--- config.mk ---
export PLATFORM = asap7
export DESIGN_NAME = multi_alarm_timekeeper
export DESIGN_NICKNAME = d
export VERILOG_FILES = /design/src/rtl/clock_pkg.sv /design/src/rtl/alarm_ring_fsm.sv /design/src/rtl/multi_alarm_timekeeper.sv
export SDC_FILE = /design/constraint.sdc
export NUM_CORES = 1
export LEC_CHECK = 0
export ABC_CLOCK_PERIOD_IN_PS = 350
export BUFFER_PORTS_ARGS = -buffer_cell BUFx4_ASAP7_75t_R
export CORE_UTILIZATION = 40
export CORNER = BC
export CTS_BUF_LIST = BUFx4_ASAP7_75t_R BUFx8_ASAP7_75t_R
export DETAILED_ROUTE_END_ITERATION = 12
export SYNTH_ARGS = -nofsm -noshare
export SYNTH_HDL_FRONTEND = slang
export SYNTH_SLANG_ARGS = --single-unit
--- constraint.sdc ---
# times in ps, capacitances in fF
create_clock -name clk_100MHz -period 350 [get_ports clk_100MHz]
set_input_delay 70 -clock clk_100MHz [delete_from_list [all_inputs] [get_ports clk_100MHz]]
set_output_delay 70 -clock clk_100MHz [all_outputs]
set_load 2 [all_outputs]
--- src/rtl/clock_pkg.sv ---
// clock_pkg: shared mode/alarm-state codes, time limits and BCD helper for the alarm timekeeper
package clock_pkg;
  typedef enum logic [1:0] {
    MODE_RUN       = 2'd0,
    MODE_SET_TIME  = 2'd1,
    MODE_SET_ALARM = 2'd2,
    MODE_RUN_ALT   = 2'd3
  } mode_e;
  typedef enum logic [1:0] {
    ST_IDLE    = 2'd0,
    ST_RINGING = 2'd1,
    ST_SNOOZED = 2'd2
  } alarm_state_e;
  localparam int BCD_W = 4;
  localparam int MAX_ALARMS = 8;
  localparam logic [5:0] SEC_MAX = 6'd59;
  localparam logic [5:0] MIN_MAX = 6'd59;
  localparam logic [4:0] HOUR_MAX = 5'd23;
  function automatic logic [2*BCD_W-1:0] to_bcd(input logic [6:0] v);
    return {BCD_W'(v / 7'd10), BCD_W'(v % 7'd10)};
  endfunction
endpackage

--- src/rtl/alarm_ring_fsm.sv ---
// alarm_ring_fsm: IDLE/RINGING/SNOOZED sequencing with ring timeout and snooze countdown
module alarm_ring_fsm
  import clock_pkg::*;
#(
  parameter int SNOOZE_MIN = 5,
  parameter int RING_SEC = 60
) (
  input  logic         clk_100MHz,
  input  logic         reset,
  input  logic         match,
  input  logic         one_sec,
  input  logic         snooze_button,
  input  logic         dismiss_button,
  input  logic         ring_en,
  output alarm_state_e state,
  output logic         alarm_active
);
  logic [7:0] ring_cnt;
  logic [11:0] snz_cnt;
  assign alarm_active = state == ST_RINGING;
  always_ff @(posedge clk_100MHz or posedge reset)
    if (reset) begin
      state <= ST_IDLE;
      ring_cnt <= '0;
      snz_cnt <= '0;
    end else
      case (state)
        ST_IDLE:
          if (match) begin
            state <= ST_RINGING;
            ring_cnt <= '0;
          end
        ST_RINGING:
          if (dismiss_button || !ring_en) state <= ST_IDLE;
          else if (snooze_button) begin
            state <= ST_SNOOZED;
            snz_cnt <= 12'(SNOOZE_MIN * 60);
          end else if (one_sec) begin
            if (ring_cnt == 8'(RING_SEC - 1)) state <= ST_IDLE;
            else ring_cnt <= ring_cnt + 8'd1;
          end
        ST_SNOOZED:
          if (dismiss_button || !ring_en) state <= ST_IDLE;
          else if (one_sec) begin
            if (snz_cnt == 12'd1) begin
              state <= ST_RINGING;
              ring_cnt <= '0;
            end else snz_cnt <= snz_cnt - 12'd1;
          end
        default: state <= ST_IDLE;
      endcase
endmodule

--- src/rtl/multi_alarm_timekeeper.sv ---
// multi_alarm_timekeeper: 24h clock with NUM_ALARMS alarm slots and ring/snooze FSM, BCD outputs.
// Define CLOCK_12H_EN for 12-hour display digits and the pm flag.
module multi_alarm_timekeeper
  import clock_pkg::*;
#(
  parameter int TICK_DIV = 100000000,
  parameter int NUM_ALARMS = 4,
  parameter int SNOOZE_MIN = 5,
  parameter int RING_SEC = 60,
  localparam int AW = NUM_ALARMS > 1 ? $clog2(NUM_ALARMS) : 1
) (
  input  logic                  clk_100MHz,
  input  logic                  reset,
  input  logic [1:0]            mode,
  input  logic [AW-1:0]         alarm_sel,
  input  logic                  hour_button,
  input  logic                  min_button,
  input  logic                  sec_button,
  input  logic                  alarm_en_toggle,
  input  logic                  snooze_button,
  input  logic                  dismiss_button,
  output logic [BCD_W-1:0]      hour_first,
  output logic [BCD_W-1:0]      hour_second,
  output logic [BCD_W-1:0]      min_first,
  output logic [BCD_W-1:0]      min_second,
  output logic [BCD_W-1:0]      sec_first,
  output logic [BCD_W-1:0]      sec_second,
  output logic [3:0]            mode_at,
  output logic                  one_sec,
  output logic                  alarm_active,
  output logic [AW-1:0]         ringing_idx,
  output logic [NUM_ALARMS-1:0] alarm_enabled,
  output logic                  pm
);
  localparam int CW = TICK_DIV > 1 ? $clog2(TICK_DIV) : 1;
  if (NUM_ALARMS < 1 || NUM_ALARMS > MAX_ALARMS) begin : g_bad_num_alarms
    $error("NUM_ALARMS out of range");
  end
  logic [CW-1:0] cnt;
  logic [4:0] hr, nxt_hr, shown_hr, disp_hr;
  logic [5:0] mn, sc, nxt_mn, shown_mn, shown_sc;
  logic [4:0] al_hr [NUM_ALARMS];
  logic [5:0] al_mn [NUM_ALARMS];
  logic [NUM_ALARMS-1:0] al_en;
  logic [AW-1:0] sel, hit_idx;
  logic set_time, set_alarm, run, tick, hit, match, ring_en, pm_nx;
  alarm_state_e state;
  assign set_time = mode == MODE_SET_TIME;
  assign set_alarm = mode == MODE_SET_ALARM;
  assign run = !set_time && !set_alarm;
  assign tick = cnt == CW'(TICK_DIV - 1);
  assign one_sec = tick;
  assign sel = int'(alarm_sel) < NUM_ALARMS ? alarm_sel : '0;
  assign nxt_mn = mn == MIN_MAX ? '0 : mn + 6'd1;
  assign nxt_hr = mn == MIN_MAX ? (hr == HOUR_MAX ? '0 : hr + 5'd1) : hr;
  always_comb begin
    hit = 1'b0;
    hit_idx = '0;
    for (int i = NUM_ALARMS - 1; i >= 0; i--)
      if (al_en[i] && al_hr[i] == nxt_hr && al_mn[i] == nxt_mn) begin
        hit = 1'b1;
        hit_idx = AW'(i);
      end
  end
  // alarms are compared against the time the current tick is about to produce
  assign match = tick && run && sc == SEC_MAX && hit;
  assign ring_en = al_en[ringing_idx] ^ (alarm_en_toggle && set_alarm && sel == ringing_idx);
  assign mode_at = {state, mode};
  assign alarm_enabled = al_en;
  always_ff @(posedge clk_100MHz or posedge reset)
    if (reset) begin
      cnt <= '0;
      hr <= '0;
      mn <= '0;
      sc <= '0;
    end else begin
      cnt <= (tick || (set_time && sec_button)) ? '0 : cnt + CW'(1);
      if (set_time) begin
        if (hour_button) hr <= hr == HOUR_MAX ? '0 : hr + 5'd1;
        if (min_button) mn <= mn == MIN_MAX ? '0 : mn + 6'd1;
        if (sec_button) sc <= '0;
      end else if (tick) begin
        sc <= sc == SEC_MAX ? '0 : sc + 6'd1;
        if (sc == SEC_MAX) begin
          mn <= nxt_mn;
          hr <= nxt_hr;
        end
      end
    end
  always_ff @(posedge clk_100MHz or posedge reset)
    if (reset) begin
      al_en <= '0;
      for (int i = 0; i < NUM_ALARMS; i++) begin
        al_hr[i] <= '0;
        al_mn[i] <= '0;
      end
    end else if (set_alarm) begin
      if (hour_button) al_hr[sel] <= al_hr[sel] == HOUR_MAX ? '0 : al_hr[sel] + 5'd1;
      if (min_button) al_mn[sel] <= al_mn[sel] == MIN_MAX ? '0 : al_mn[sel] + 6'd1;
      if (alarm_en_toggle) al_en[sel] <= !al_en[sel];
    end
  always_ff @(posedge clk_100MHz or posedge reset)
    if (reset) ringing_idx <= '0;
    else if (match && state == ST_IDLE) ringing_idx <= hit_idx;
  assign shown_hr = set_alarm ? al_hr[sel] : hr;
  assign shown_mn = set_alarm ? al_mn[sel] : mn;
  assign shown_sc = set_alarm ? '0 : sc;
`ifdef CLOCK_12H_EN
  assign disp_hr = shown_hr == 5'd0 ? 5'd12 : shown_hr > 5'd12 ? shown_hr - 5'd12 : shown_hr;
  assign pm_nx = shown_hr >= 5'd12;
`else
  assign disp_hr = shown_hr;
  assign pm_nx = 1'b0;
`endif
  always_ff @(posedge clk_100MHz or posedge reset)
    if (reset) begin
      {hour_first, hour_second, min_first, min_second, sec_first, sec_second} <= '0;
      pm <= 1'b0;
    end else begin
      {hour_first, hour_second} <= to_bcd(7'(disp_hr));
      {min_first, min_second} <= to_bcd(7'(shown_mn));
      {sec_first, sec_second} <= to_bcd(7'(shown_sc));
      pm <= pm_nx;
    end
  alarm_ring_fsm #(.SNOOZE_MIN(SNOOZE_MIN), .RING_SEC(RING_SEC)) u_fsm (
    .clk_100MHz(clk_100MHz),
    .reset(reset),
    .match(match),
    .one_sec(tick),
    .snooze_button(snooze_button),
    .dismiss_button(dismiss_button),
    .ring_en(ring_en),
    .state(state),
    .alarm_active(alarm_active)
  );
endmodule

=== After elaboration in Yosys (flattened, before gate mapping) ===
Index checks and enable logic that the tools add are counted.

* Logic and storage cells: 192
* Input port bits: 12
* RAM bits: 0
* Output and inout bits: 37
* ROM bits: 0
* Latch bits: 0
* Register bits after elaboration: 140
* Memories kept: 0

* Multiply operators: 0
* Order comparisons: 5
* Shift-type cells: 0
* Bitwise logic cells: 2
* Divide/modulo/power cells: 6
* Reductions and logical operators: 38
* Add/sub/neg operators: 8
* Mux-type cells: 72
* Equality and inequality tests: 38

{| class="wikitable"
|+ Operators with widths
! cell !! count
|-
| $mux W6 || 15
|-
| $mux W8 || 8
|-
| $mux W12 || 5
|-
| $mux W5 || 11
|-
| $add A27 B1 Y27 const B || 1
|-
| $eq A27 B27 Y1 const B || 1
|-
| $mux W27 || 1
|-
| $bwmux W24 || 1
|-
| $eq A6 B6 Y1 || 4
|-
| $mux W2 || 12
|-
| $pmux W12 S2 || 1
|-
| $pmux W8 S3 || 1
|-
| $ne A2 B2 Y1 const B || 11
|-
| $bwmux W20 || 1
|-
| $eq A5 B5 Y1 || 4
|-
| $add A6 B1 Y6 const B || 3
|-
| $eq A6 B6 Y1 const B || 3
|-
| $logic_and A1 B1 Y1 || 18
|-
| $div A6 B4 Y7 const B || 2
|-
| $mod A6 B4 Y7 const B || 2
|-
| $bmux W6 S2 || 1
|-
| $demux W6 S2 || 1
|-
| $eq A12 B1 Y1 const B || 1
|-
| $sub A12 B1 Y12 const B || 1
|-
| 36 further kinds || 60
|}

=== Longest topological paths before layout ===
Gate-level depths: netlist of run 1.

* Word-level depth: 13
* Mapped depth: 12
* Mapped depth without buffers: 9

=== Hierarchy ===
From an unflattened synthesis of run 1, not the netlist that was laid out.

* Cells, all modules: 982
* Area, all modules: 132.955 µm²

{| class="wikitable"
|+ Modules (own cells, without submodules)
! module !! times used !! cells an instance !! sequential area each (µm²) !! area an instance (µm²)
|-
| multi_alarm_timekeeper || 1 || 839 || 43.215 || 112.193
|-
| alarm_ring_fsm || 1 || 143 || 8.340 || 20.762
|}

=== Worst setup path after synthesis of run 1 ===
Ideal clock, no wire load.

* Path kind: register -> register
* Start point: register cnt[0]
* End point: register cnt[24]
* Slack: 15.7 ps
* Arrival: 319.5 ps
* Data required time: 335.2 ps
* Period minus slack after synthesis: 334.3 ps
* Stages on the path, launching flop included: 10
* Setup time: 14.8 ps
* Path buffers: 0
* Cell sequence: DFFASRHQNx1 > OR5x2 > OR5x2 > OR4x2 > OR2x2 > OR4x2 > OR3x2 > OR3x1 > NAND2x1 > AND3x2

* Cells in the longest elaborated chain, start to end: 3
* Elaborated cells between the ends (all ways): 4
* Those cells by class: 1 x add/sub; 1 x eq/ne; 1 x mux; 1 x reduce/logical

{| class="wikitable"
|+ RTL lines
! what !! line !! RTL
|-
| from (decl) || multi_alarm_timekeeper.sv:39 || <nowiki>logic [CW-1:0] cnt;</nowiki>
|-
| from (signal assigned) || multi_alarm_timekeeper.sv:77 || <nowiki>cnt <= (tick || (set_time && sec_button)) ? '0 : cnt + CW'(1);</nowiki>
|-
| branches (longest 2 deep; another with $add A27 B1 Y27) || n/a ||
|-
| $mux W27 (*) || multi_alarm_timekeeper.sv:77 ||
|}

Every way passes the cells marked *.
A chain may end at the register's enable or synchronous reset.

=== Final worst setup path of run 1 ===
* Start point: register cnt[2]
* End point: output one_sec

* Cells in the longest elaborated chain, start to end: 1

{| class="wikitable"
|+ RTL lines
! what !! line !! RTL
|-
| $eq A27 B27 Y1 || multi_alarm_timekeeper.sv:51 || <nowiki>assign tick = cnt == CW'(TICK_DIV - 1);</nowiki>
|-
| to (decl) || multi_alarm_timekeeper.sv:29 || <nowiki>output logic one_sec,</nowiki>
|}

No other way between the ends.

==> metrics, run 1 <==
status=finished clean; num rows=67; Arr. time, crit path=270 ps; Post-synth ARST share=100%; share of power burned in the clock network=17.4%; antenna viol nets, final=0; PortBufs=43; Yosys top cell area share=38.1%; DR vias/cell=7.35; CP bufs+invs=1; Residual DRC=0; sw power=1.12 mW; TritonCTS clock tree=built; critical path class=reg2out; H-tree level count=4; Avg Synthesized Cell Area=0.134 um^2; first-pass GRT wire length=4.59 mm; CTS Buffer Depth=2; Worst-path clk slew=14 ps; crit path max-delay cell type=DFFASRHQNx1; Int Pwr=1.74 mW; RSZ-0062 raised after global routing=false; Cells after Synth=1013; clock net sink count=136; top cell type by total area after synthesis=DFFASRHQNx1; crit-path leading delay family=simple AND/OR/NAND/NOR gates; total power divided by cell area=18700 nW/um^2; VDD IR max=4360 uV; worst-skew pair later-pin latency=62 ps; Max Clk Rate=2940 MHz; LEAKAGE=83.0 nW; slew margin rel.=53.6%; max layer used=M5; CP endpoint kind=primary output; Routed M4 length=198 um; Initial Utilization=40.8%; DP Worst Slack=13.4 ps; Synth Warn #=1; crit share post-route=97.1%; Reg power frac=29.2%; CTS Buf Count=17; top-level I/O count=49; Die Wd=20.4 um; drt total wl=2.95 mm; Inserted Diodes=0; iteration-0 DRC count of the detailed router=261; Hold-fix buffers, CTS=0; final worst slack=10.2 ps; #FFs+latches synth=136; synthesized cell area=135 um^2; share of cells above drive strength 1=30.3%; Total Die Area=416 um^2; total track usage=8.78%; CP Cell Sequence=OR5x2 -> OR3x4 -> NOR2x1 -> AND4x1 -> BUFx4; Area Overhead vs Synth=13.2%; die height=20.4 um; FF-to-FF setup slack=15 ps; final net count=1208; core area=332 um^2; vias in the first global route=8711; Max Cap Viol=0; setup bufs post-CTS=0; final setup violation count=0; GRT overflow=0; WL M3=1.49 mm; worst hold-check path type=in2async; Crit path required time=280 ps; FILL cells=1699; post-cts sizing count=0; most common library cells after synthesis=DFFASRHQNx1 (136), INVx1 (114), NAND2x1 (95), AO21x1 (86), OA21x2 (72); Final Hold Vio Count=0; TritonRoute pass-1 iters=4; WL/cell=2.19 um; Main synth FF type=DFFASRHQNx1; M2 WL=1.21 mm; Tmin final=340 ps; Gate power share=53.3%; top cells by area, synth=DFFASRHQNx1 (38%), NAND2x1 (6.1%), AO21x1 (5.6%); Startpoint Class=flip-flop; post-synthesis sequential area ratio=38.1%; setup TNS=0 ps; Vias=9876; largest net degree at the start of global routing=52; Root Buffer=BUFx4; cell with the most instances after synthesis=DFFASRHQNx1; Critical Path Fanout Max=5; global placement routability congestion=0.566; Worst path max stage delay=48 ps; Sw Share=39.2%; final clock skew=5.52 ps; HPWL Detailed=2.29 mm; Worst-Margin Slew=148 ps; distinct cell type count after synthesis=43; max-slew violation total from the final report=0
-- layout make-up --
type                       count  area (um^2)  area share (%)
inverter                     114         5.02            3.27
multi-input combinational    713         75.2            49.1
tie                          141         6.17            4.03
timing repair buffer          73         7.07            4.62
sequential                   136         51.6            33.7
clock inverter                12        0.933           0.609
clock buffer                  20         3.28            2.14
tap                          134         3.91            2.55
-- path summary, 6_finish.rpt --
path / endpoint / start / cells after the start
setup / recovery: one_sec / cnt[2] / 5
hold / removal: cnt[17] / reset / 2
setup reg to reg: cnt[24] / cnt[2] / 9
hold reg to reg: cnt[18] / cnt[18] / 1
max in group asynchronous: sc[1] / reset / 3
min in group clk_100MHz: cnt[7] / sec_button / 3
-- layout by cell type, fill, tap and decap left out, types with 5 or more instances in the layout --
| cell | synthesis | routed |
|---|---|---|
| INVx1 | 114 | 113 |
| TIELOx1 | 1 | 5 |
| INVx3 | 0 | 7 |
| AND4x1 | 24 | 24 |
| OR2x2 | 16 | 16 |
| OR4x1 | 9 | 9 |
| NOR2x1 | 53 | 53 |
| AOI21x1 | 14 | 14 |
| BUFx3 | 0 | 29 |
| AND3x1 | 67 | 67 |
| AND5x1 | 15 | 15 |
| OR3x1 | 28 | 28 |
| BUFx4 | 0 | 46 |
| XNOR2x2 | 40 | 40 |
| NAND2x1 | 95 | 95 |
| AO21x1 | 86 | 86 |
| AO32x1 | 12 | 12 |
| OR2x4 | 5 | 5 |
| OAI21x1 | 26 | 26 |
| TIEHIx1 | 1 | 136 |
| BUFx8 | 0 | 17 |
| AND2x2 | 46 | 46 |
| DFFASRHQNx1 | 136 | 136 |
| OA21x2 | 72 | 72 |
| OA211x2 | 33 | 33 |
| OA31x2 | 7 | 7 |
| XOR2x2 | 19 | 19 |
-- cells by family after synthesis --
family                   share of synthesized area [%]
flip-flops                                        38.1
other                                           0.0646
AND/OR/NAND/NOR                                   26.1
XOR/XNOR                                          7.12
AO/OA/AOI/OAI                                     22.1
buffers and inverters                             6.27
adder cells (fa/ha/maj)                          0.291
-- stage by stage --
| stage | std cells | util, % | power [mW] | cell area, um^2 | hold slack, ps |
|---|---|---|---|---|---|
| after global placement | 1311 | 44.9 | 2.35 | 149 | 46.2 |
| after CTS | 1343 | 46.1 | 2.86 | 153 | 27.7 |
| final | 1343 | 46.1 | 2.86 | 153 | 31.0 |
| after detailed placement | 1311 | 44.9 | 2.36 | 149 | 45.6 |
| after global routing | 1343 | 46.1 | 2.95 | 153 | 27.7 |
| after floorplan | 1152 | - | 2.12 | 141 | 42.3 |
-- power groups by stage --
stage | Sequential, mW | Combinational (mW) | Clock (mW)
after CTS | 0.834 | 1.52 | 0.509
after global placement | 0.845 | 1.51 | 0
after global routing | 0.843 | 1.58 | 0.527
after floorplan | 0.803 | 1.32 | 0
final | 0.836 | 1.52 | 0.497
after detailed placement | 0.846 | 1.51 | 0
-- worst reg2reg max path, stage by stage (launching register included) --
cell and delay (ps):
DFFASRHQNx1 48, OR5x2 47, OR5x2 42, OR4x2 37, OR2x2 22, OR4x2 38, OR3x2 31, OR3x1 26
NAND2x1 9, AND3x2 21
-- sequential cells by signal (all words and copies together), names as in the netlist, 5 cells and up --
signal          flops
mn                  6
cnt                27
al_mn              24
u_fsm.snz_cnt      12
al_hr              20
u_fsm.ring_cnt      8
hr                  5
sc                  6
-- layer usage --
metal,global-route usage [%],up-vias
M7,0,-
M6,0,0
M5,1.93,0
M4,1.75,51
M3,17.9,476
M2,21.2,5632
M1,-,3717
Power figures use the tool's default switching activity.
==> run 2, diff against run 1 <==
--- a/config.mk
+++ b/config.mk
@@ -5,6 +5,7 @@
 export SDC_FILE = /design/constraint.sdc
 export NUM_CORES = 1
 export LEC_CHECK = 0
+export ABC_AREA = 1
 export ABC_CLOCK_PERIOD_IN_PS = 350
 export BUFFER_PORTS_ARGS = -buffer_cell BUFx4_ASAP7_75t_R
 export CORE_UTILIZATION = 40
==> metrics, run 2 <==
total chip power=3.23 mW (was 2.86 mW); Hold-fix buffers, CTS=0 (unchanged); Yosys top cell area share=33.6% (was 38.1%); CTS Buf Count=17 (unchanged); CTS Buffer Depth=2 (unchanged); final setup violation count=0 (unchanged); Area Overhead vs Synth=12.0% (was 13.2%); post-synthesis simple-gate area fraction=31.2% (was 26.1%); die height=21.6 um (was 20.4 um); Startpoint Class=flip-flop (unchanged); max FFs per register=27 (unchanged); drt total wl=3.13 mm (was 2.95 mm); routing usage on M4=1.85% (was 1.75%); multi-input logic area=89.0 um^2 (was 75.2 um^2); VDD IR max=4660 uV (was 4360 uV); global placement routability congestion=0.602 (was 0.566); Largest regs=cnt (27), al_mn (24), al_hr (20) (unchanged); GRT overflow=0 (unchanged); most common library cells after synthesis=INVx1 (206), NOR2x1 (181), NAND2x1 (148), DFFASRHQNx1 (136), AOI21x1 (100) (was DFFASRHQNx1 (136), INVx1 (114), NAND2x1 (95), AO21x1 (86), OA21x2 (72)); iteration-0 DRC count of the detailed router=155 (was 261); cell with the most instances after synthesis=INVx1 (was DFFASRHQNx1); Hold WS=31.9 ps (was 31.0 ps); total power divided by cell area=18800 nW/um^2 (was 18700 nW/um^2); reg2reg path depth=14 (was 9); synthesized cell area=154 um^2 (was 135 um^2); PortBufs=43 (unchanged); final net count=1442 (was 1208); core area=380 um^2 (was 332 um^2); top cell type by total area after synthesis=DFFASRHQNx1 (unchanged); vias in the first global route=9880 (was 8711); FILL cells=2071 (was 1699); Root Buffer=BUFx4 (unchanged); top cells by area, synth=DFFASRHQNx1 (34%), NOR2x1 (10%), NAND2x1 (8.4%) (was DFFASRHQNx1 (38%), NAND2x1 (6.1%), AO21x1 (5.6%)); CP endpoint kind=flip-flop (was primary output); antenna viol nets, final=0 (unchanged); first-pass GRT wire length=5.00 mm (was 4.59 mm); GR peak layer=M2 (unchanged); M2 Track Usage GR=20.4% (was 21.2%); Tmin final=343 ps (was 340 ps); HPWL Detailed=2.46 mm (was 2.29 mm); DR vias/cell=6.71 (was 7.35); Biggest register=cnt (unchanged); crit share post-route=97.9% (was 97.1%); Inst Count DP=1552 (was 1311); Initial Utilization=40.4% (was 40.8%); Post-synth ARST share=100% (unchanged); main combinational cell family by area after synthesis=simple AND/OR/NAND/NOR gates (unchanged); fin cells=1586 (was 1343); Worst-Margin Slew=157 ps (was 148 ps); Crit path required time=394 ps (was 280 ps); XOR/XNOR Fraction of Synth Area=4.70% (was 7.12%); Max Clk Rate=2920 MHz (was 2940 MHz); Compound-Gate Fraction of Synth Area=22.1% (about the same); slew margin rel.=51.0% (was 53.6%); adder-cell area share of the yosys netlist=0% (was 0.291%); Total Die Area=466 um^2 (was 416 um^2); Max Cap Viol=0 (unchanged); #FFs+latches synth=136 (unchanged); H-tree level count=4 (unchanged); TritonRoute pass-1 iters=4 (unchanged); Synth Warn #=1 (unchanged); TritonCTS clock tree=built (unchanged); Arr. time, crit path=387 ps (was 270 ps); num rows=72 (was 67); Seq. cell area=51.6 um^2 (unchanged); Avg Synthesized Cell Area=0.124 um^2 (was 0.134 um^2); commonest cells after routing, fill and taps aside=INVx1 (205), NOR2x1 (181), NAND2x1 (148) (was DFFASRHQNx1 (136), TIEHIx1 (136), INVx1 (113)); worst hold-check path type=in2async (unchanged); worst-skew pair later-pin latency=65 ps (was 62 ps); share of cells above drive strength 1=17.9% (was 30.3%); Critical Path Fanout Max=12 (was 5); final clock skew=9.53 ps (was 5.52 ps); M3 Usage GRT=17.1% (was 17.9%); DP Worst Slack=12.8 ps (was 13.4 ps); commonest non-fill, non-tap cell in the layout=INVx1; clock net sink count=136 (unchanged); Vias=10635 (was 9876); LEAKAGE=87.2 nW (was 83.0 nW); top-level I/O count=49 (unchanged); Final Hold Vio Count=0 (unchanged); distinct cell type count after synthesis=40 (was 43); critical path class=reg2reg (was reg2out); Residual DRC=0 (unchanged); largest net degree at the start of global routing=56 (was 52); Die Wd=21.6 um (was 20.4 um); max-slew violation total from the final report=0 (unchanged); total track usage=8.47% (was 8.78%); WL/cell=1.97 um (was 2.19 um); Cells after Synth=1234 (was 1013); Inserted Diodes=0 (unchanged); post-synthesis sequential area ratio=33.6% (was 38.1%); Main synth FF type=DFFASRHQNx1 (unchanged); final worst slack=7.27 ps (was 10.2 ps); status=finished clean (unchanged); Worst-path clk slew=14 ps (about the same)
==> run 2: cell families after synthesis <==
logic type | count (synthesis)
other cells | 2
simple gates | 493
compound gates | 307
buf+inv | 251
xor+xnor | 45
flops | 136
==> run 2: what timing repair did <==
item | 4_1_cts | 5_1_grt
setup buffers | 0 | 3
hold endpoints to repair | 0 | 0
gates resized for setup | 0 | 0
endpoints found under the setup margin | 0 | 9
==> run 2: critical path, cell delays in order (launching register included) <==
cell and delay [ps]:
DFFASRHQNx1 63, NOR2x2 26, NAND2x2 22, NOR2x2 36
OAI21x1 32, NAND2x2 19, NOR2x1 11, OAI21x1 13
NOR2x1 11, NAND2x1 11, NAND2x1 8, OAI21x1 18
AOI21x1 14, BUFx6f 18, OAI21x1 10
==> run 2: metal layers <==
metal	part of all wire [%]	wire (um)
M7	0	0
M6	0	0
M2	43	1340
M3	50	1550
M4	5.6	175
M5	2.1	65
==> run 2: cell type report <==
cell class	count	area share, %
multi-input cells	845	51.7
flip-flops and latches	136	30.0
inverters	211	5.43
repair buffers	78	4.43
tie cells	141	3.59
well taps	144	2.44
clock buffers	22	2.03
clock inverters	9	0.365
==> run 2: final timing paths <==
kind                                    from           endpoint  slack [ps]
min in group clk_100MHz    u_fsm.ring_cnt[6]  u_fsm.ring_cnt[6]          38
hold reg to reg            u_fsm.ring_cnt[6]  u_fsm.ring_cnt[6]          38
setup reg to reg                       mn[1]  u_fsm.ring_cnt[6]           7
max in group asynchronous              reset              hr[0]         217
setup / recovery                       mn[1]  u_fsm.ring_cnt[6]           7
hold / removal                         reset             cnt[1]          32
==> run 2: where the power goes <==
group	internal, mW	switching, mW	total, mW	leakage, nW
clock	0.266	0.231	0.497	3.38
sequential	0.703	0.165	0.869	15.0
combinational	0.764	1.10	1.87	68.9
==> run 2: stage by stage <==
stage | TNS, ps | cell area [um^2] | utilization (%)
after detailed placement | 0 | 168 | 44.1
after floorplan | 0 | 160 | -
after CTS | 0 | 172 | 45.2
after global placement | 0 | 168 | 44.1
final | 0 | 172 | 45.3
after global routing | -1.03 | 172 | 45.3
==> run 3, diff against run 2 <==
--- a/config.mk
+++ b/config.mk
@@ -12,6 +12,7 @@
 export CORNER = BC
 export CTS_BUF_LIST = BUFx4_ASAP7_75t_R BUFx8_ASAP7_75t_R
 export DETAILED_ROUTE_END_ITERATION = 12
+export RECOVER_POWER = 50
 export SYNTH_ARGS = -nofsm -noshare
 export SYNTH_HDL_FRONTEND = slang
 export SYNTH_SLANG_ARGS = --single-unit
==> metrics, run 3 (same netlist as run 2, synthesis figures left out) <==
final clock skew=9.54 ps (was 9.53 ps); top-level I/O count=49 (unchanged); final setup violation count=0 (unchanged); Biggest register=cnt (unchanged); Residual DRC=0 (unchanged); Inst Count DP=1552 (unchanged); final net count=1442 (unchanged); Root Buffer=BUFx4 (unchanged); Initial Utilization=40.4% (unchanged); Hold-fix buffers, CTS=0 (unchanged); die height=21.6 um (unchanged); total track usage=8.47% (unchanged); Die Wd=21.6 um (unchanged); Total Die Area=466 um^2 (unchanged); CTS Buf Count=17 (unchanged); Largest regs=cnt (27), al_mn (24), al_hr (20) (unchanged); antenna viol nets, final=0 (unchanged); Critical Path Fanout Max=12 (unchanged); H-tree level count=4 (unchanged); placed cell areas=168 um^2 (unchanged); first-pass GRT wire length=5.00 mm (unchanged); total power divided by cell area=18800 nW/um^2 (about the same); FILL cells=2077 (was 2071); largest net degree at the start of global routing=56 (unchanged); slew margin rel.=-13.9% (was 51.0%); iteration-0 DRC count of the detailed router=153 (was 155); share of cells above drive strength 1=17.6% (was 17.9%); Vias=10638 (was 10635); commonest cells after routing, fill and taps aside=INVx1 (208), NOR2x1 (182), NAND2x1 (148) (was INVx1 (205), NOR2x1 (181), NAND2x1 (148)); TritonRoute pass-1 iters=4 (unchanged); critical path class=reg2reg (unchanged); Max Cap Viol=1 (was 0); clock net sink count=136 (unchanged); CP endpoint kind=flip-flop (unchanged); Inserted Diodes=0 (unchanged); max FFs per register=27 (unchanged); Worst-path clk slew=13 ps (was 14 ps); status=complete, but fails checks (was finished clean); Max Clk Rate=2920 MHz (about the same); Seq. cell area=51.6 um^2 (unchanged); core area=380 um^2 (unchanged); setup TNS=0 ps (unchanged); post-layout util=45.2% (was 45.3%); Design Area, Final=172 um^2 (about the same); LEAKAGE=86.9 nW (was 87.2 nW); vias in the first global route=9880 (unchanged); Crit path required time=394 ps (about the same); Startpoint Class=flip-flop (unchanged); Tmin final=343 ps (about the same); worst hold-check path type=reg2reg (was in2async); CTS Buffer Depth=2 (unchanged); failing checks=max-capacitance violations, max-slew violations; fin cells=1586 (unchanged); crit share post-route=97.9% (about the same); Final Hold Vio Count=0 (unchanged); worst-skew pair later-pin latency=65 ps (about the same); Area Overhead vs Synth=11.8% (was 12.0%); TritonCTS clock tree=built (unchanged); WL/cell=1.97 um (unchanged); max-slew violation total from the final report=56 (was 0); Worst-Margin Slew=365 ps (was 157 ps); GRT overflow=0 (unchanged); DR vias/cell=6.71 (about the same); global placement routability congestion=0.602 (unchanged); VDD IR max=4660 uV (about the same); FF-to-FF setup slack=7 ps (about the same); multi-input logic area=88.9 um^2 (was 89.0 um^2); commonest non-fill, non-tap cell in the layout=INVx1 (unchanged); PortBufs=43 (unchanged); HPWL Detailed=2.46 mm (unchanged); drt total wl=3.13 mm (unchanged); num rows=72 (unchanged); Arr. time, crit path=387 ps (about the same); total chip power=3.23 mW (about the same)
## run 3: final timing paths
check / to / start / depth (start not counted)
hold / removal: u_fsm.ring_cnt[6] / u_fsm.ring_cnt[6] / 1
min in group asynchronous: cnt[1] / reset / 2
max in group asynchronous: al_hr[16] / reset / 3
setup reg to reg: u_fsm.ring_cnt[6] / mn[1] / 14
hold reg to reg: u_fsm.ring_cnt[6] / u_fsm.ring_cnt[6] / 1
setup / recovery: u_fsm.ring_cnt[6] / mn[1] / 14
## run 3: repair_timing
item | in CTS | in global routing
setup buffers | 0 | 3
gates resized for setup | 0 | 0
setup endpoints to repair | 0 | 9
## run 3: cell type report
cell class	count	share of cell area [%]
multi-input cells	845	51.8
flip-flops and latches	136	30.0
inverters	211	5.41
repair buffers	78	4.33
tie cells	141	3.59
well taps	144	2.45
clock buffers	22	2.03
clock inverters	9	0.365
## run 3: worst max-delay path, cell delays in order (launching register included)
cell and delay, ps:
DFFASRHQNx1 63, NOR2x2 26, NAND2x2 22, NOR2x2 36
OAI21x1 32, NAND2x2 19, NOR2x1 11, OAI21x1 13
NOR2x1 11, NAND2x1 11, NAND2x1 8, OAI21x1 18
AOI21x1 14, BUFx6f 18, OAI21x1 10
## run 3: routing by layer
layer / up-vias / wire [um] / track usage (%)
M7: - / 0 / 0
M6: 0 / 0 / 0
M5: 0 / 65 / 1.97
M4: 53 / 177 / 1.85
M3: 360 / 1550 / 17.1
M2: 6032 / 1340 / 20.4
M1: 4193 / - / -
## run 3: where the power goes
part / switching [mW] / internal (mW)
Clock: 0.232 / 0.266
Combinational: 1.10 / 0.762
Sequential: 0.165 / 0.704
Total: 1.50 / 1.73
## run 3: metrics by stage
| stage | hold WS, ps | worst slack, ps |
|---|---|---|
| after CTS | 35.2 | 8.26 |
| after global placement | 38.1 | 17.6 |
| after global routing | 39.9 | -1.03 |
| final | 38.3 | 7.33 |
| after floorplan | 36.9 | 26.4 |
| after detailed placement | 38.2 | 12.8 |
